File: src/rtl/ttm4_sequencer.sv
// Fetch/decode/execute sequencer for the TTM4 4-bit core: registered active-low strobes for the register stage.
// Optional trap on undefined opcodes 0xB..0xE via the TTM4_ILLEGAL_TRAP_EN macro.
module ttm4_sequencer #(
    parameter int FETCH_WAIT = 0
) (
    input  logic       CLK,
    input  logic       RST,
    input  logic       RUN,
    input  logic [7:0] INST,
    input  logic       CF,
    output logic       nPC_LD,
    output logic       nPC_OPEN,
    output logic       nJRD_ST,
    output logic       nJRU_ST,
    output logic       nORD_ST,
    output logic       nORU_ST,
    output logic       nJRD_OUT,
    output logic       nJRU_OUT,
    output logic       nIRD_OUT,
    output logic       nIRU_OUT,
    output logic [3:0] IMM,
    output logic       nIMM_OE,
    output logic       nA_LD,
    output logic       HALTED,
    output logic       ILLEGAL
);

    typedef enum logic [1:0] {FETCH, DECODE, EXEC, HALT} state_t;

    // Active-low strobe bundle; all ones means idle.
    typedef struct packed {
        logic pc_ld;
        logic pc_open;
        logic jrd_st;
        logic jru_st;
        logic ord_st;
        logic oru_st;
        logic jrd_out;
        logic jru_out;
        logic ird_out;
        logic iru_out;
        logic imm_oe;
        logic a_ld;
    } strobe_t;

    localparam strobe_t    STB_IDLE = '1;
    localparam logic [1:0] WAIT_MAX = 2'(FETCH_WAIT);

    state_t     state, state_n;
    logic [1:0] wait_cnt, wait_n;
    logic [7:0] ir, ir_n;
    logic [3:0] imm_n;
    strobe_t    stb, stb_n;
    logic       halted_n;
    logic       trap;

    function automatic logic is_ldi(input logic [3:0] op);
        return (op >= 4'h1) && (op <= 4'h4);
    endfunction

    // NOTE: every variable gets a default before the case so no latch is inferred.
    always_comb begin
        state_n  = state;
        wait_n   = wait_cnt;
        ir_n     = ir;
        imm_n    = IMM;
        stb_n    = STB_IDLE;
        halted_n = HALTED;
        trap     = 1'b0;
        case (state)
            FETCH: begin
                if (wait_cnt != WAIT_MAX) begin
                    wait_n = wait_cnt + 2'd1;
                end else if (RUN) begin
                    state_n      = DECODE;
                    ir_n         = INST;
                    imm_n        = INST[3:0];
                    stb_n.imm_oe = !is_ldi(INST[7:4]);
                end
            end
            DECODE: begin
                state_n      = EXEC;
                stb_n.imm_oe = !is_ldi(ir[7:4]);
                case (ir[7:4])
                    4'h0: stb_n.pc_open = 1'b0;
                    4'h1: begin stb_n.jrd_st = 1'b0; stb_n.pc_open = 1'b0; end
                    4'h2: begin stb_n.jru_st = 1'b0; stb_n.pc_open = 1'b0; end
                    4'h3: begin stb_n.ord_st = 1'b0; stb_n.pc_open = 1'b0; end
                    4'h4: begin stb_n.oru_st = 1'b0; stb_n.pc_open = 1'b0; end
                    4'h5: stb_n.pc_ld = 1'b0;
                    4'h6: begin
                        if (CF) stb_n.pc_open = 1'b0;
                        else    stb_n.pc_ld   = 1'b0;
                    end
                    4'h7: begin stb_n.ird_out = 1'b0; stb_n.a_ld = 1'b0; stb_n.pc_open = 1'b0; end
                    4'h8: begin stb_n.iru_out = 1'b0; stb_n.a_ld = 1'b0; stb_n.pc_open = 1'b0; end
                    4'h9: begin stb_n.jrd_out = 1'b0; stb_n.a_ld = 1'b0; stb_n.pc_open = 1'b0; end
                    4'hA: begin stb_n.jru_out = 1'b0; stb_n.a_ld = 1'b0; stb_n.pc_open = 1'b0; end
                    4'hF: begin state_n = HALT; halted_n = 1'b1; end
                    default: begin
`ifdef TTM4_ILLEGAL_TRAP_EN
                        state_n  = HALT;
                        halted_n = 1'b1;
                        trap     = 1'b1;
`else
                        stb_n.pc_open = 1'b0;
`endif
                    end
                endcase
            end
            EXEC: begin
                state_n = FETCH;
                wait_n  = 2'd0;
            end
            HALT: state_n = HALT;
            default: state_n = FETCH;
        endcase
    end

    // NOTE: sequential state uses non-blocking assignments only.
    always_ff @(posedge CLK) begin
        if (!RST) begin
            state    <= FETCH;
            wait_cnt <= 2'd0;
            ir       <= 8'h00;
            IMM      <= 4'h0;
            stb      <= STB_IDLE;
            HALTED   <= 1'b0;
        end else begin
            state    <= state_n;
            wait_cnt <= wait_n;
            ir       <= ir_n;
            IMM      <= imm_n;
            stb      <= stb_n;
            HALTED   <= halted_n;
        end
    end

`ifdef TTM4_ILLEGAL_TRAP_EN
    always_ff @(posedge CLK) begin
        if (!RST)      ILLEGAL <= 1'b0;
        else if (trap) ILLEGAL <= 1'b1;
    end
`else
    assign ILLEGAL = 1'b0;
`endif

    assign nPC_LD   = stb.pc_ld;
    assign nPC_OPEN = stb.pc_open;
    assign nJRD_ST  = stb.jrd_st;
    assign nJRU_ST  = stb.jru_st;
    assign nORD_ST  = stb.ord_st;
    assign nORU_ST  = stb.oru_st;
    assign nJRD_OUT = stb.jrd_out;
    assign nJRU_OUT = stb.jru_out;
    assign nIRD_OUT = stb.ird_out;
    assign nIRU_OUT = stb.iru_out;
    assign nIMM_OE  = stb.imm_oe;
    assign nA_LD    = stb.a_ld;

    // Bus-contention and sequencing invariants on the registered strobes.
    a_one_store: assert property (@(posedge CLK) disable iff (!RST)
        $onehot0(~{nJRD_ST, nJRU_ST, nORD_ST, nORU_ST}));
    a_one_out: assert property (@(posedge CLK) disable iff (!RST)
        $onehot0(~{nJRD_OUT, nJRU_OUT, nIRD_OUT, nIRU_OUT}));
    a_pc_excl: assert property (@(posedge CLK) disable iff (!RST)
        !(!nPC_LD && !nPC_OPEN));
    a_exec_only: assert property (@(posedge CLK) disable iff (!RST)
        (state != EXEC) |-> (&{stb.pc_ld, stb.pc_open, stb.jrd_st, stb.jru_st, stb.ord_st, stb.oru_st,
                               stb.jrd_out, stb.jru_out, stb.ird_out, stb.iru_out, stb.a_ld}));

endmodule

File: config.mk
export PLATFORM = asap7
export DESIGN_NAME = ttm4_sequencer
export DESIGN_NICKNAME = d
export VERILOG_FILES = /design/src/rtl/ttm4_sequencer.sv
export SDC_FILE = /design/constraint.sdc
export NUM_CORES = 1
export LEC_CHECK = 0
export ABC_AREA = 1
export BUFFER_PORTS_ARGS = -buffer_cell BUFx2_ASAP7_75t_R
export CAP_MARGIN = 20
export CORE_ASPECT_RATIO = 0.5
export CORE_UTILIZATION = 33
export CORNER = WC
export DETAILED_ROUTE_END_ITERATION = 10
export SETUP_SLACK_MARGIN = 15.0
export SLEW_MARGIN = 20
export SYNTH_ARGS = -nofsm -noshare
export SYNTH_HDL_FRONTEND = slang
export SYNTH_SLANG_ARGS = --single-unit
File: constraint.sdc
# times in ps, capacitances in fF
create_clock -name CLK -period 540 [get_ports CLK]
set_input_delay 54 -clock CLK [delete_from_list [all_inputs] [get_ports CLK]]
set_output_delay 54 -clock CLK [all_outputs]
set_load 1 [all_outputs]
## Yosys cells after proc, flatten, opt, wreduce, memory -nomap -nowiden

Cells that the tools add are included.

- Bitwise logic cells: 1
- Reductions and logical operators: 14
- Magnitude comparators: 4
- Multipliers: 0
- Equality and inequality tests: 17
- Mux-type cells: 22
- Div/mod/pow operators: 0
- Add/sub/neg operators: 1
- Shift operators: 0

Operator list:

| kind | count |
|---|---|
| == test 4 x 3 -> 1 bit (second input constant) | 4 |
| == test 4 bit (second input constant) | 4 |
| two-way mux 1 bit | 14 |
| == test 4 x 2 -> 1 bit (second input constant) | 2 |
| greater-or-equal comparator 4 x 1 -> 1 bit (second input constant) | 2 |
| less-or-equal comparator 4 x 3 -> 1 bit (second input constant) | 2 |
| case mux 2 bit (4 select lines) | 1 |
| AND reduction 2 bit | 4 |
| two-way mux 2 bit | 3 |
| inequality test 2 bit (second input constant) | 3 |
| case mux 1 bit (2 select lines) | 3 |
| == test 2 bit (second input constant) | 2 |
| == test 4 x 1 -> 1 bit (second input constant) | 1 |
| case mux 2 bit (2 select lines) | 1 |
| nonzero test 2 bit | 2 |
| OR reduction 4 bit | 1 |
| AND reduction 3 bit | 1 |
| adder 2 x 1 -> 2 bit (second input constant) | 1 |
| == test 2 x 1 -> 1 bit (second input constant) | 1 |
| logical AND 1 bit | 2 |
| logical NOT 1 bit | 2 |
| logical NOT 2 bit | 1 |
| OR reduction 2 bit | 1 |
| NOT 1 bit | 1 |

- Memory bits (read-only): 0
- Word-level logic and storage cells: 76
- RAM bits: 0
- Register bits after elaboration: 29
- Memories kept: 0
- Output and inout bits: 18
- Bits of input ports: 12
- Latch bits: 0

## Logic depth before layout (Yosys ltp)

Gate-level depths: netlist of the first run.

- Depth in word-level cells: 6
- Mapped depth: 6
- Gate-level depth less buffers: 6

## Worst setup path after synthesis of the first run

OpenSTA, ideal clock, no wires.

- Kind: reg-to-reg
- From: reg state[0]
- To: reg stb, in the netlist nPC_OPEN
- Slack: 263.4 ps
- Setup time: 29.5 ps
- Required time: 510.5 ps
- Arrival: 247.1 ps
- Cell stages (with the launch flop): 7
- Period minus slack after synthesis: 276.6 ps
- Path buffers: 0
- Cells stage by stage: DFFHQNx1 INVx3 NAND2x2 NOR2x2 INVx4 NOR2x1 NAND2x2

- Longest elaborated chain between the ends: 2

Ends and longest elaborated chain:

| element | RTL line | text |
|---|---|---|
| start, declared | 49 | `state_t state, state_n;` |
| start signal, assigned | 130 | `state <= state_n;` |
| == test 2 x 1 -> 1 bit | 70 | `case (state)` |
| AND reduction 2 bit (no source line) | - |  |
| end signal, assigned | 134 | `stb <= stb_n;` |
| end, declared | 53 | `strobe_t stb, stb_n;` |

Every way passes these cells.
A chain may end at the register's enable or synchronous reset.

## Final worst setup path of the first run

- From: reg state[0]
- To: reg ir[7]

- Longest elaborated chain between the ends: 2

Ends and longest elaborated chain:

| element | RTL line | text |
|---|---|---|
| logical NOT 2 bit | 70 |  |
| AND reduction 3 bit (no source line) | - |  |
| end signal, assigned | 132 | `ir <= ir_n;` |
| end, declared | 51 | `logic [7:0] ir, ir_n;` |

Every way passes these cells.

==> results.sh, run 1 <==
export IMPL_status="completed"
export IMPL_synthSimpleGateAreaFrac_pct=28.3
export IMPL_max_cap_viol_count=0
export IMPL_p_leak_uw=0.242
export IMPL_tns_ps=0
export IMPL_grt_overflow=0
export IMPL_drtIter0Drc=15
export IMPL_grt_pass1_wl_um=456
export IMPL_synth_nets=157
export IMPL_via_per_inst=5.19
export IMPL_ant_nets=0
export IMPL_drt_m2_wl_um=116
export IMPL_dp_slack_ps=228
export IMPL_port_buffers=28
export IMPL_core_area_sq_um=54.0
export IMPL_insertion_delay_ps=76
export IMPL_synth_comb_area_leader="simple AND/OR/NAND/NOR gates"
export IMPL_groute_usage_overall_pct=3.88
export IMPL_irDropWorstVdd_mv=1.71
export IMPL_power_total_uw=101
export IMPL_hold_slack_ps=3.18
export IMPL_clock_sinks=25
export IMPL_p_per_area_nw_per_um2=4760
export IMPL_timing_final_ws_setup_ps=217
export IMPL_post_route_period_util_pct=59.8
export IMPL_slew_headroom_pct=51.6
export IMPL_reg2reg_depth=4
export IMPL_htree_levels=1
export IMPL_route_detailed_wl_per_inst_um=1.30
export IMPL_hp_class="in -> reg"
export IMPL_critPathCaptureType="register"
export IMPL_first_pass_iters=2
export IMPL_grt_start_max_net_pins=16
export IMPL_fin_cells=206
export IMPL_finalWirelength_um=268
export IMPL_crit_buf_inv=1
export IMPL_crit_cells=4
export IMPL_grt_pass1_vias=1062
export IMPL_dp_cells=202
export IMPL_fp_row_count=19
export IMPL_fillers=268
export IMPL_clock_skew_final_ps=6.93
export IMPL_synth_seq_cells=25
export IMPL_critPathMaxStageDelay_ps=122
export IMPL_syn_avg_cell_area_sq_um=0.127
export IMPL_synthesis_instances=145
export IMPL_synth_adder_area_share_pct=0
export IMPL_synth_compound_area_share_pct=16.3
export IMPL_die_w_um=12.6
export IMPL_period_needed_ps=323
export IMPL_yosys_warnings=1
export IMPL_synth_cell_types=27
export IMPL_gp_congestion=0.485
export IMPL_worst_endpoint_arrival_ps=379
export IMPL_diodes=0
export IMPL_post_cts_repair_setup_buffers=0
export IMPL_synth_seq_area_share_pct=39.5
export IMPL_start_util_pct=34.2
export IMPL_post_cts_resized=0
export IMPL_chipHeight_um=7.29
export IMPL_path_clk_slew_ps=70
export IMPL_cts_buffers=3
export IMPL_route_m4_wl_um=23
export IMPL_cp_required_ps=596
export IMPL_hold_violations=0
export IMPL_syn_area_sq_um=18.5
export IMPL_dp_hpwl_um=221
export IMPL_worstSetupPathType="reg -> reg"
export IMPL_fin_nets=181
export IMPL_dieArea_sq_um=91.7
export IMPL_setup_viol=0
export IMPL_hold_buffers=0
export IMPL_drive_above_1_share_pct=31.0
export IMPL_clock_path_buffers=2
export IMPL_path_cells="AND2x4, INVx2, OA21x2, NOR2x2"
export IMPL_cts_tree="built"
export IMPL_holdPathStages=3
export IMPL_rsz0062_at_grt="no"
export IMPL_vias=1069
export IMPL_synthXorXnorAreaFrac_pct=0.868
export IMPL_post_route_drc_count=0
export IMPL_io_pins=30
export IMPL_syn2layout_area_growth_pct=15.2
export IMPL_fmax_ghz=3.10
export IMPL_cpLargestDelayFamily="flip-flops"
export IMPL_finalMaxSlewViolations=0
export IMPL_clockRootBuffer="BUFx2"
export IMPL_wl_m3_um=113
export IMPL_worst_pin_slew_ps=155
export IMPL_start_kind="register"
export IMPL_crit_fanout=11
export IMPL_top_layer="M5"
export IMPL_cp_slowest_cell="DFFHQNx1"
## synthesized netlist by cell type, drive strengths merged
library cell / instances / area, sq um
INV: 35 / 1.72
DFFHQN: 25 / 7.29
NOR2: 13 / 1.37
OAI21: 10 / 1.17
AOI21: 9 / 1.05
BUF: 9 / 1.01
NAND2: 9 / 0.962
NAND3: 9 / 1.44
OR3: 8 / 0.700
AND2: 6 / 0.583
AO21: 4 / 0.350
AND3: 2 / 0.175
OA21: 2 / 0.204
AO22: 1 / 0.131
AO32: 1 / 0.117
TIELO: 1 / 0.0437
XOR2: 1 / 0.160
## routing by layer
metal  GRT usage [%]  up-vias
M1                 -      483
M2              8.35      518
M3              7.21       51
M4              1.88       17
M5              1.65        0
M6                 0        0
M7                 0        -
## cells in the final DEF (no fill, tap or decap)
master,synthesis,final
INVx2,1,1
AO22x1,1,1
OAI21x1,10,10
AO32x1,1,1
BUFx2,5,31
AND3x1,2,2
OA21x2,2,2
NOR2x1,9,9
INVx8,1,1
INVx3,1,1
AND2x4,1,1
OR3x1,8,8
INVx1,31,31
NAND3x1,9,9
AO21x1,4,4
NAND2x2,3,3
BUFx24,0,1
AOI21x1,9,9
NAND2x1,6,6
INVx4,1,1
AND2x2,5,5
NOR2x2,4,4
DFFHQNx1,25,25
TIELOx1,1,1
XOR2x2,1,1
## state kept, by name, indices dropped and copies added, names as in the netlist
signal	flops
nORU_ST	1
IMM	3
nPC_LD	1
wait_cnt	2
nIRD_OUT	1
HALTED	1
nA_LD	1
nJRU_OUT	1
nIRU_OUT	1
ir	5
nJRD_OUT	1
nIMM_OE	1
nORD_ST	1
nJRD_ST	1
nPC_OPEN	1
state	2
nJRU_ST	1
## where the power goes
group          leakage, uW  internal [uW]  total (uW)  switching (uW)
registers           0.0748           46.0        47.9            1.79
logic                0.154           7.77        20.5            12.6
clock network       0.0127           19.1        32.8            13.7
## logic make-up (layout without fill, tap and decap cells)
kind of cell           Yosys count  count (layout)
AND/OR/NAND/NOR                 47              47
buffers and inverters           44              67
AO/OA/AOI/OAI                   27              27
flip-flops                      25              25
other                            1               1
XOR/XNOR                         1               1
## worst paths after layout
check	start	end	slack (ps)
worst min register to register	ir[3]	ir[3]	91
worst max register to register	state[0]	ir[7]	217
worst min-delay path	CF	nPC_LD	3
worst max-delay path	state[0]	ir[7]	217
## worst reg2reg max path, stage delays in order (launching register included)
cell and delay, ps:
DFFHQNx1 122, AND2x4 64, INVx2 47, OA21x2 54, NOR2x2 16
## cell type report
cell class	count	area, sq um	share of cell area (%)
multi-input cells	75	8.41	39.5
tie cells	1	0.0437	0.206
flip-flops and latches	25	7.29	34.3
repair buffers	28	2.04	9.60
well taps	38	1.11	5.21
clock buffers	4	0.656	3.08
inverters	35	1.72	8.09
## per-stage QoR
| step | util [%] | area [sq um] |
|---|---|---|
| after CTS | 39.4 | 21.3 |
| after global placement | 38.2 | 20.6 |
| after detailed placement | 38.2 | 20.6 |
| after global routing | 39.4 | 21.3 |
| final | 39.4 | 21.3 |
| after floorplan | - | 18.5 |
Note: power is estimated with default switching activity, not from simulation.
==> run 2: changes to the inputs <==
==> constraint.sdc (replaced) <==
# times in ps, capacitances in fF
create_clock -name CLK -period 300 [get_ports CLK]
set_input_delay 30 -clock CLK [delete_from_list [all_inputs] [get_ports CLK]]
set_output_delay 30 -clock CLK [all_outputs]
set_load 1 [all_outputs]
==> results.sh, run 2 (synthesis gave the netlist of run 1 again) <==
export IMPL_period_needed_ps=276
export IMPL_grt_pass1_vias=1190
export IMPL_cpLargestDelayFamily="flip-flops"
export IMPL_dieArea_sq_um=91.7
export IMPL_gp_congestion=0.481
export IMPL_power_total_uw=171
export IMPL_worstSetupPathType="reg -> reg"
export IMPL_worst_pin_slew_ps=90.6
export IMPL_htree_levels=1
export IMPL_die_w_um=12.6
export IMPL_first_pass_iters=2
export IMPL_grt_pass1_wl_um=480
export IMPL_critPathMaxStageDelay_ps=112
export IMPL_start_kind="register"
export IMPL_dp_hpwl_um=225
export IMPL_p_per_area_nw_per_um2=7570
export IMPL_crit_fanout=9
export IMPL_hold_violations=0
export IMPL_tns_ps=0
export IMPL_reg_top3="ir x5, IMM x3"
export IMPL_path_cells="AND2x4, INVx2, OA21x2, NOR2x2"
export IMPL_switchingPower_uw=50.0
export IMPL_fin_area_sq_um=22.5
export IMPL_clock_path_buffers=2
export IMPL_pwr_share_comb_pct=25.4
export IMPL_final_common_cell="BUFx2"
export IMPL_crit_buf_inv=1
export IMPL_p_seq_share_pct=50.2
export IMPL_cts_tree="built"
export IMPL_min_to="nIMM_OE"
export IMPL_clockRootBuffer="BUFx2"
export IMPL_largest_reg_flops=5
export IMPL_port_buffers=28
export IMPL_path_clk_slew_ps=63
export IMPL_drtIter0Drc=2
export IMPL_top_register="ir"
export IMPL_max_cap_viol_count=0
export IMPL_irDropWorstVdd_mv=3.16
export IMPL_diodes=0
export IMPL_post_route_period_util_pct=92.0
export IMPL_p_int_uw=120
export IMPL_cp_slowest_cell="DFFHQNx1"
export IMPL_fmax_ghz=3.62
export IMPL_io_pins=30
export IMPL_syn2layout_area_growth_pct=22.0
export IMPL_fin_cells=225
export IMPL_cts_buffers=3
export IMPL_p_leak_uw=0.261
export IMPL_route_detailed_wl_per_inst_um=1.20
export IMPL_status="completed"
export IMPL_clock_skew_final_ps=7.52
export IMPL_hp_start="RUN"
export IMPL_slew_headroom_pct=71.7
export IMPL_hp_class="in -> reg"
export IMPL_fp_row_count=19
export IMPL_grt_overflow=0
export IMPL_chipHeight_um=7.29
export IMPL_core_area_sq_um=54.0
export IMPL_start_util_pct=34.2
export IMPL_dp_cells=207
export IMPL_p_sw_share_pct=29.3
export IMPL_final_cell_mix="BUFx2 (48), INVx1 (29), DFFHQNx1 (25)"
export IMPL_ant_nets=0
export IMPL_finalWirelength_um=269
export IMPL_finalMaxSlewViolations=0
export IMPL_cp_required_ps=359
export IMPL_r2r_end="ir[7]"
export IMPL_rsz0062_at_grt="no"
export IMPL_rrSetupSlack_ps=24
export IMPL_insertion_delay_ps=74
export IMPL_critPathCaptureType="register"
export IMPL_fin_nets=200
export IMPL_clock_sinks=25
export IMPL_holdPathStages=4
export IMPL_post_dp_cell_area_sq_um=21.0
export IMPL_worst_endpoint_arrival_ps=335
export IMPL_setup_viol=0
export IMPL_vias=1162
export IMPL_clkPwrFrac_pct=24.4
export IMPL_via_per_inst=5.16
export IMPL_post_route_drc_count=0
export IMPL_groute_usage_overall_pct=3.95
export IMPL_drive_above_1_share_pct=39.6
export IMPL_rr_startpoint="state[1]"
export IMPL_reg2reg_depth=4
export IMPL_grt_start_max_net_pins=15
run 2: per-layer routing:
| metal | GRT usage, % | vias to the layer above | routed length (um) |
|---|---|---|---|
| M7 | 0 | - | 0 |
| M6 | 0 | 0 | 0 |
| M5 | 1.65 | 0 | 16 |
| M4 | 1.67 | 19 | 16 |
| M3 | 7.17 | 36 | 109 |
| M2 | 8.93 | 586 | 127 |
| M1 | - | 521 | - |
run 2: cell type report:
class | count | area [sq um]
clock buffers | 4 | 0.423
well taps | 38 | 1.11
multi-input cells | 75 | 8.47
tie cells | 1 | 0.0437
flip-flops and latches | 25 | 7.29
repair buffers | 47 | 3.46
fillers | 283 | 31.5
inverters | 35 | 1.75
run 2: worst register-to-register path: stages (launching register included):
cell	delay, ps
DFFHQNx1	112
AND2x4	45
INVx2	37
OA21x2	53
NOR2x2	16
run 2: how the worst max path moves through the flow:
| stage | start | to | slack (ps) | depth (start not counted) |
|---|---|---|---|---|
| after floorplan | state[0] | nPC_OPEN | 23 | 6 |
| after global placement | ir[4] | nPC_OPEN | 23 | 6 |
| after detailed placement | ir[4] | nPC_OPEN | 23 | 6 |
| after CTS | state[0] | nPC_OPEN | 16 | 6 |
| after global routing | ir[4] | nPC_OPEN | 15 | 6 |
| final | state[1] | ir[7] | 24 | 4 |
run 2: metrics by stage:
stage / util, % / hold slack [ps] / setup slack, ps
floorplan: - / 44.5 / 23.4
global placement: 38.9 / 76.3 / 22.9
CTS: 40.9 / 4.85 / 16.2
detailed placement: 38.9 / 76.7 / 23.4
finish: 41.7 / 6.44 / 23.9
global route: 41.7 / 3.78 / 15.0
run 2: power groups by stage:
stage | clock network, uW | registers (uW) | logic (uW)
final | 41.6 | 85.7 | 43.3
after global placement | 0 | 88.8 | 39.8
after floorplan | 0 | 89.1 | 33.6
after detailed placement | 0 | 88.9 | 40.1
after global routing | 45.2 | 86.1 | 45.8
after CTS | 43.0 | 85.7 | 41.7
run 2: what timing repair did:
| action | in CTS | in global routing |
|---|---|---|
| gates resized for setup | 0 | 3 |
| setup buffers | 0 | 5 |
| endpoints found under the setup margin | 0 | 3 |
| hold buffers | 9 | 0 |
| hold endpoints to repair | 10 | 0 |
==> run 3: changes to the inputs <==
--- a/config.mk
+++ b/config.mk
@@ -12,6 +12,7 @@
 export CORE_UTILIZATION = 33
 export CORNER = WC
 export DETAILED_ROUTE_END_ITERATION = 10
+export PLACE_DENSITY = 0.58
 export SETUP_SLACK_MARGIN = 15.0
 export SLEW_MARGIN = 20
 export SYNTH_ARGS = -nofsm -noshare
==> results.sh, run 3 (synthesis gave the netlist of run 1 again) <==
export IMPL_htree_levels=1
export IMPL_crit_fanout=9
export IMPL_insertion_delay_ps=77
export IMPL_dieArea_sq_um=91.7
export IMPL_top_register="ir"
export IMPL_die_w_um=12.6
export IMPL_worst_endpoint_arrival_ps=339
export IMPL_start_util_pct=34.2
export IMPL_diodes=0
export IMPL_critPathCaptureType="register"
export IMPL_cts_tree="built"
export IMPL_io_pins=30
export IMPL_worstSetupStartpoint="state[0]"
export IMPL_route_m4_wl_um=15
export IMPL_wl_m3_um=122
export IMPL_drt_m2_wl_um=120
export IMPL_hold_violations=0
export IMPL_clock_path_buffers=2
export IMPL_max_cap_viol_count=0
export IMPL_hp_class="in -> reg"
export IMPL_worst_pin_slew_ps=84.9
export IMPL_dp_hpwl_um=231
export IMPL_port_buffers=28
export IMPL_route_detailed_wl_per_inst_um=1.21
export IMPL_clock_skew_final_ps=9.40
export IMPL_gp_congestion=0.483
export IMPL_path_clk_slew_ps=72
export IMPL_drive_above_1_share_pct=40.2
export IMPL_cts_buffers=3
export IMPL_fin_nets=202
export IMPL_drtIter0Drc=13
export IMPL_rsz0062_at_grt="yes"
export IMPL_final_cell_mix="BUFx2 (49), INVx1 (28), DFFHQNx1 (25)"
export IMPL_fp_row_count=19
export IMPL_cp_required_ps=358
export IMPL_first_pass_iters=3
export IMPL_vias=1141
export IMPL_status="completed"
export IMPL_grt_overflow=0
export IMPL_setup_viol=0
export IMPL_largest_reg_flops=5
export IMPL_grt_pass1_vias=1128
export IMPL_slew_headroom_pct=73.5
export IMPL_reg_top3="ir x5, IMM x3"
export IMPL_finalMaxSlewViolations=0
export IMPL_start_kind="register"
export IMPL_grt_start_max_net_pins=16
export IMPL_grt_pass1_wl_um=464
export IMPL_final_util_pct=42.4
export IMPL_post_route_drc_count=0
export IMPL_top_layer="M5"
export IMPL_ant_nets=0
export IMPL_clockRootBuffer="BUFx2"
export IMPL_finalWirelength_um=274
export IMPL_fmax_ghz=3.55
export IMPL_core_area_sq_um=54.0
export IMPL_syn2layout_area_growth_pct=23.9
export IMPL_irDropWorstVdd_mv=3.57
export IMPL_p_per_area_nw_per_um2=8200
export IMPL_final_common_cell="BUFx2"
export IMPL_worstSetupPathType="reg -> reg"
export IMPL_hp_start="CF"
export IMPL_chipHeight_um=7.29
export IMPL_via_per_inst=5.03
export IMPL_tns_ps=0
export IMPL_clock_sinks=25
export IMPL_groute_usage_overall_pct=3.96
export IMPL_period_needed_ps=281
export IMPL_rr_startpoint="state[0]"
export IMPL_post_route_period_util_pct=93.8
export IMPL_p_leak_uw=0.269
run 3: changes by cell type in the layout (fill, tap and decap cells not counted), sizes merged:
cell,previous run,this run
BUF,51,53
run 3: through the flow:
stage / instances / setup WS, ps / cell area (sq um) / hold WS [ps] / power, uW
5_1_grt: 227 / 8.55 / 22.9 / 1.37 / 194
3_3_place_gp: 207 / 22.2 / 21.0 / 77.2 / 128
6_report: 227 / 18.5 / 22.9 / 5.17 / 188
2_1_floorplan: 145 / 23.4 / 18.5 / 44.5 / 123
3_5_place_dp: 207 / 20.7 / 21.0 / 77.3 / 129
4_1_cts: 220 / 15.5 / 22.3 / 0.864 / 187
run 3: worst paths after layout:
path	cells past startpoint	slack, ps	to
setup / recovery	4	19	ir[7]
hold / removal	4	5	nPC_LD
setup reg to reg	4	19	ir[7]
hold reg to reg	3	92	IMM[1]
run 3: layout make-up:
type	count	area, sq um
tie	1	0.0437
clock buffer	4	0.656
fill	281	31.1
timing repair buffer	49	3.62
inverter	35	1.76
sequential	25	7.29
tap	38	1.11
multi-input combinational	75	8.41
run 3: metal layers:
metal,track usage (%),vias up
M1,-,525
M2,8.66,555
M3,7.24,44
M4,1.62,17
M5,1.99,0
M6,0,0
M7,0,-
run 3: critical path, stage by stage, from the launching register on:
cell and delay, ps:
DFFHQNx1 111, AND2x4 49, INVx2 37, OA21x2 52, NOR2x2 15
run 3: repair_timing:
action	CTS	global route
setup buffers	0	6
hold endpoints to repair	11	1
gates resized for setup	0	4
hold buffers	9	1
setup endpoints to repair	0	6
run 3: report_power, final:
part,total (uW),switching [uW],internal (uW)
Combinational,43.2,24.6,18.4
Clock,58.9,24.6,34.3
Sequential,85.7,2.76,82.8
Total,188,52.0,136
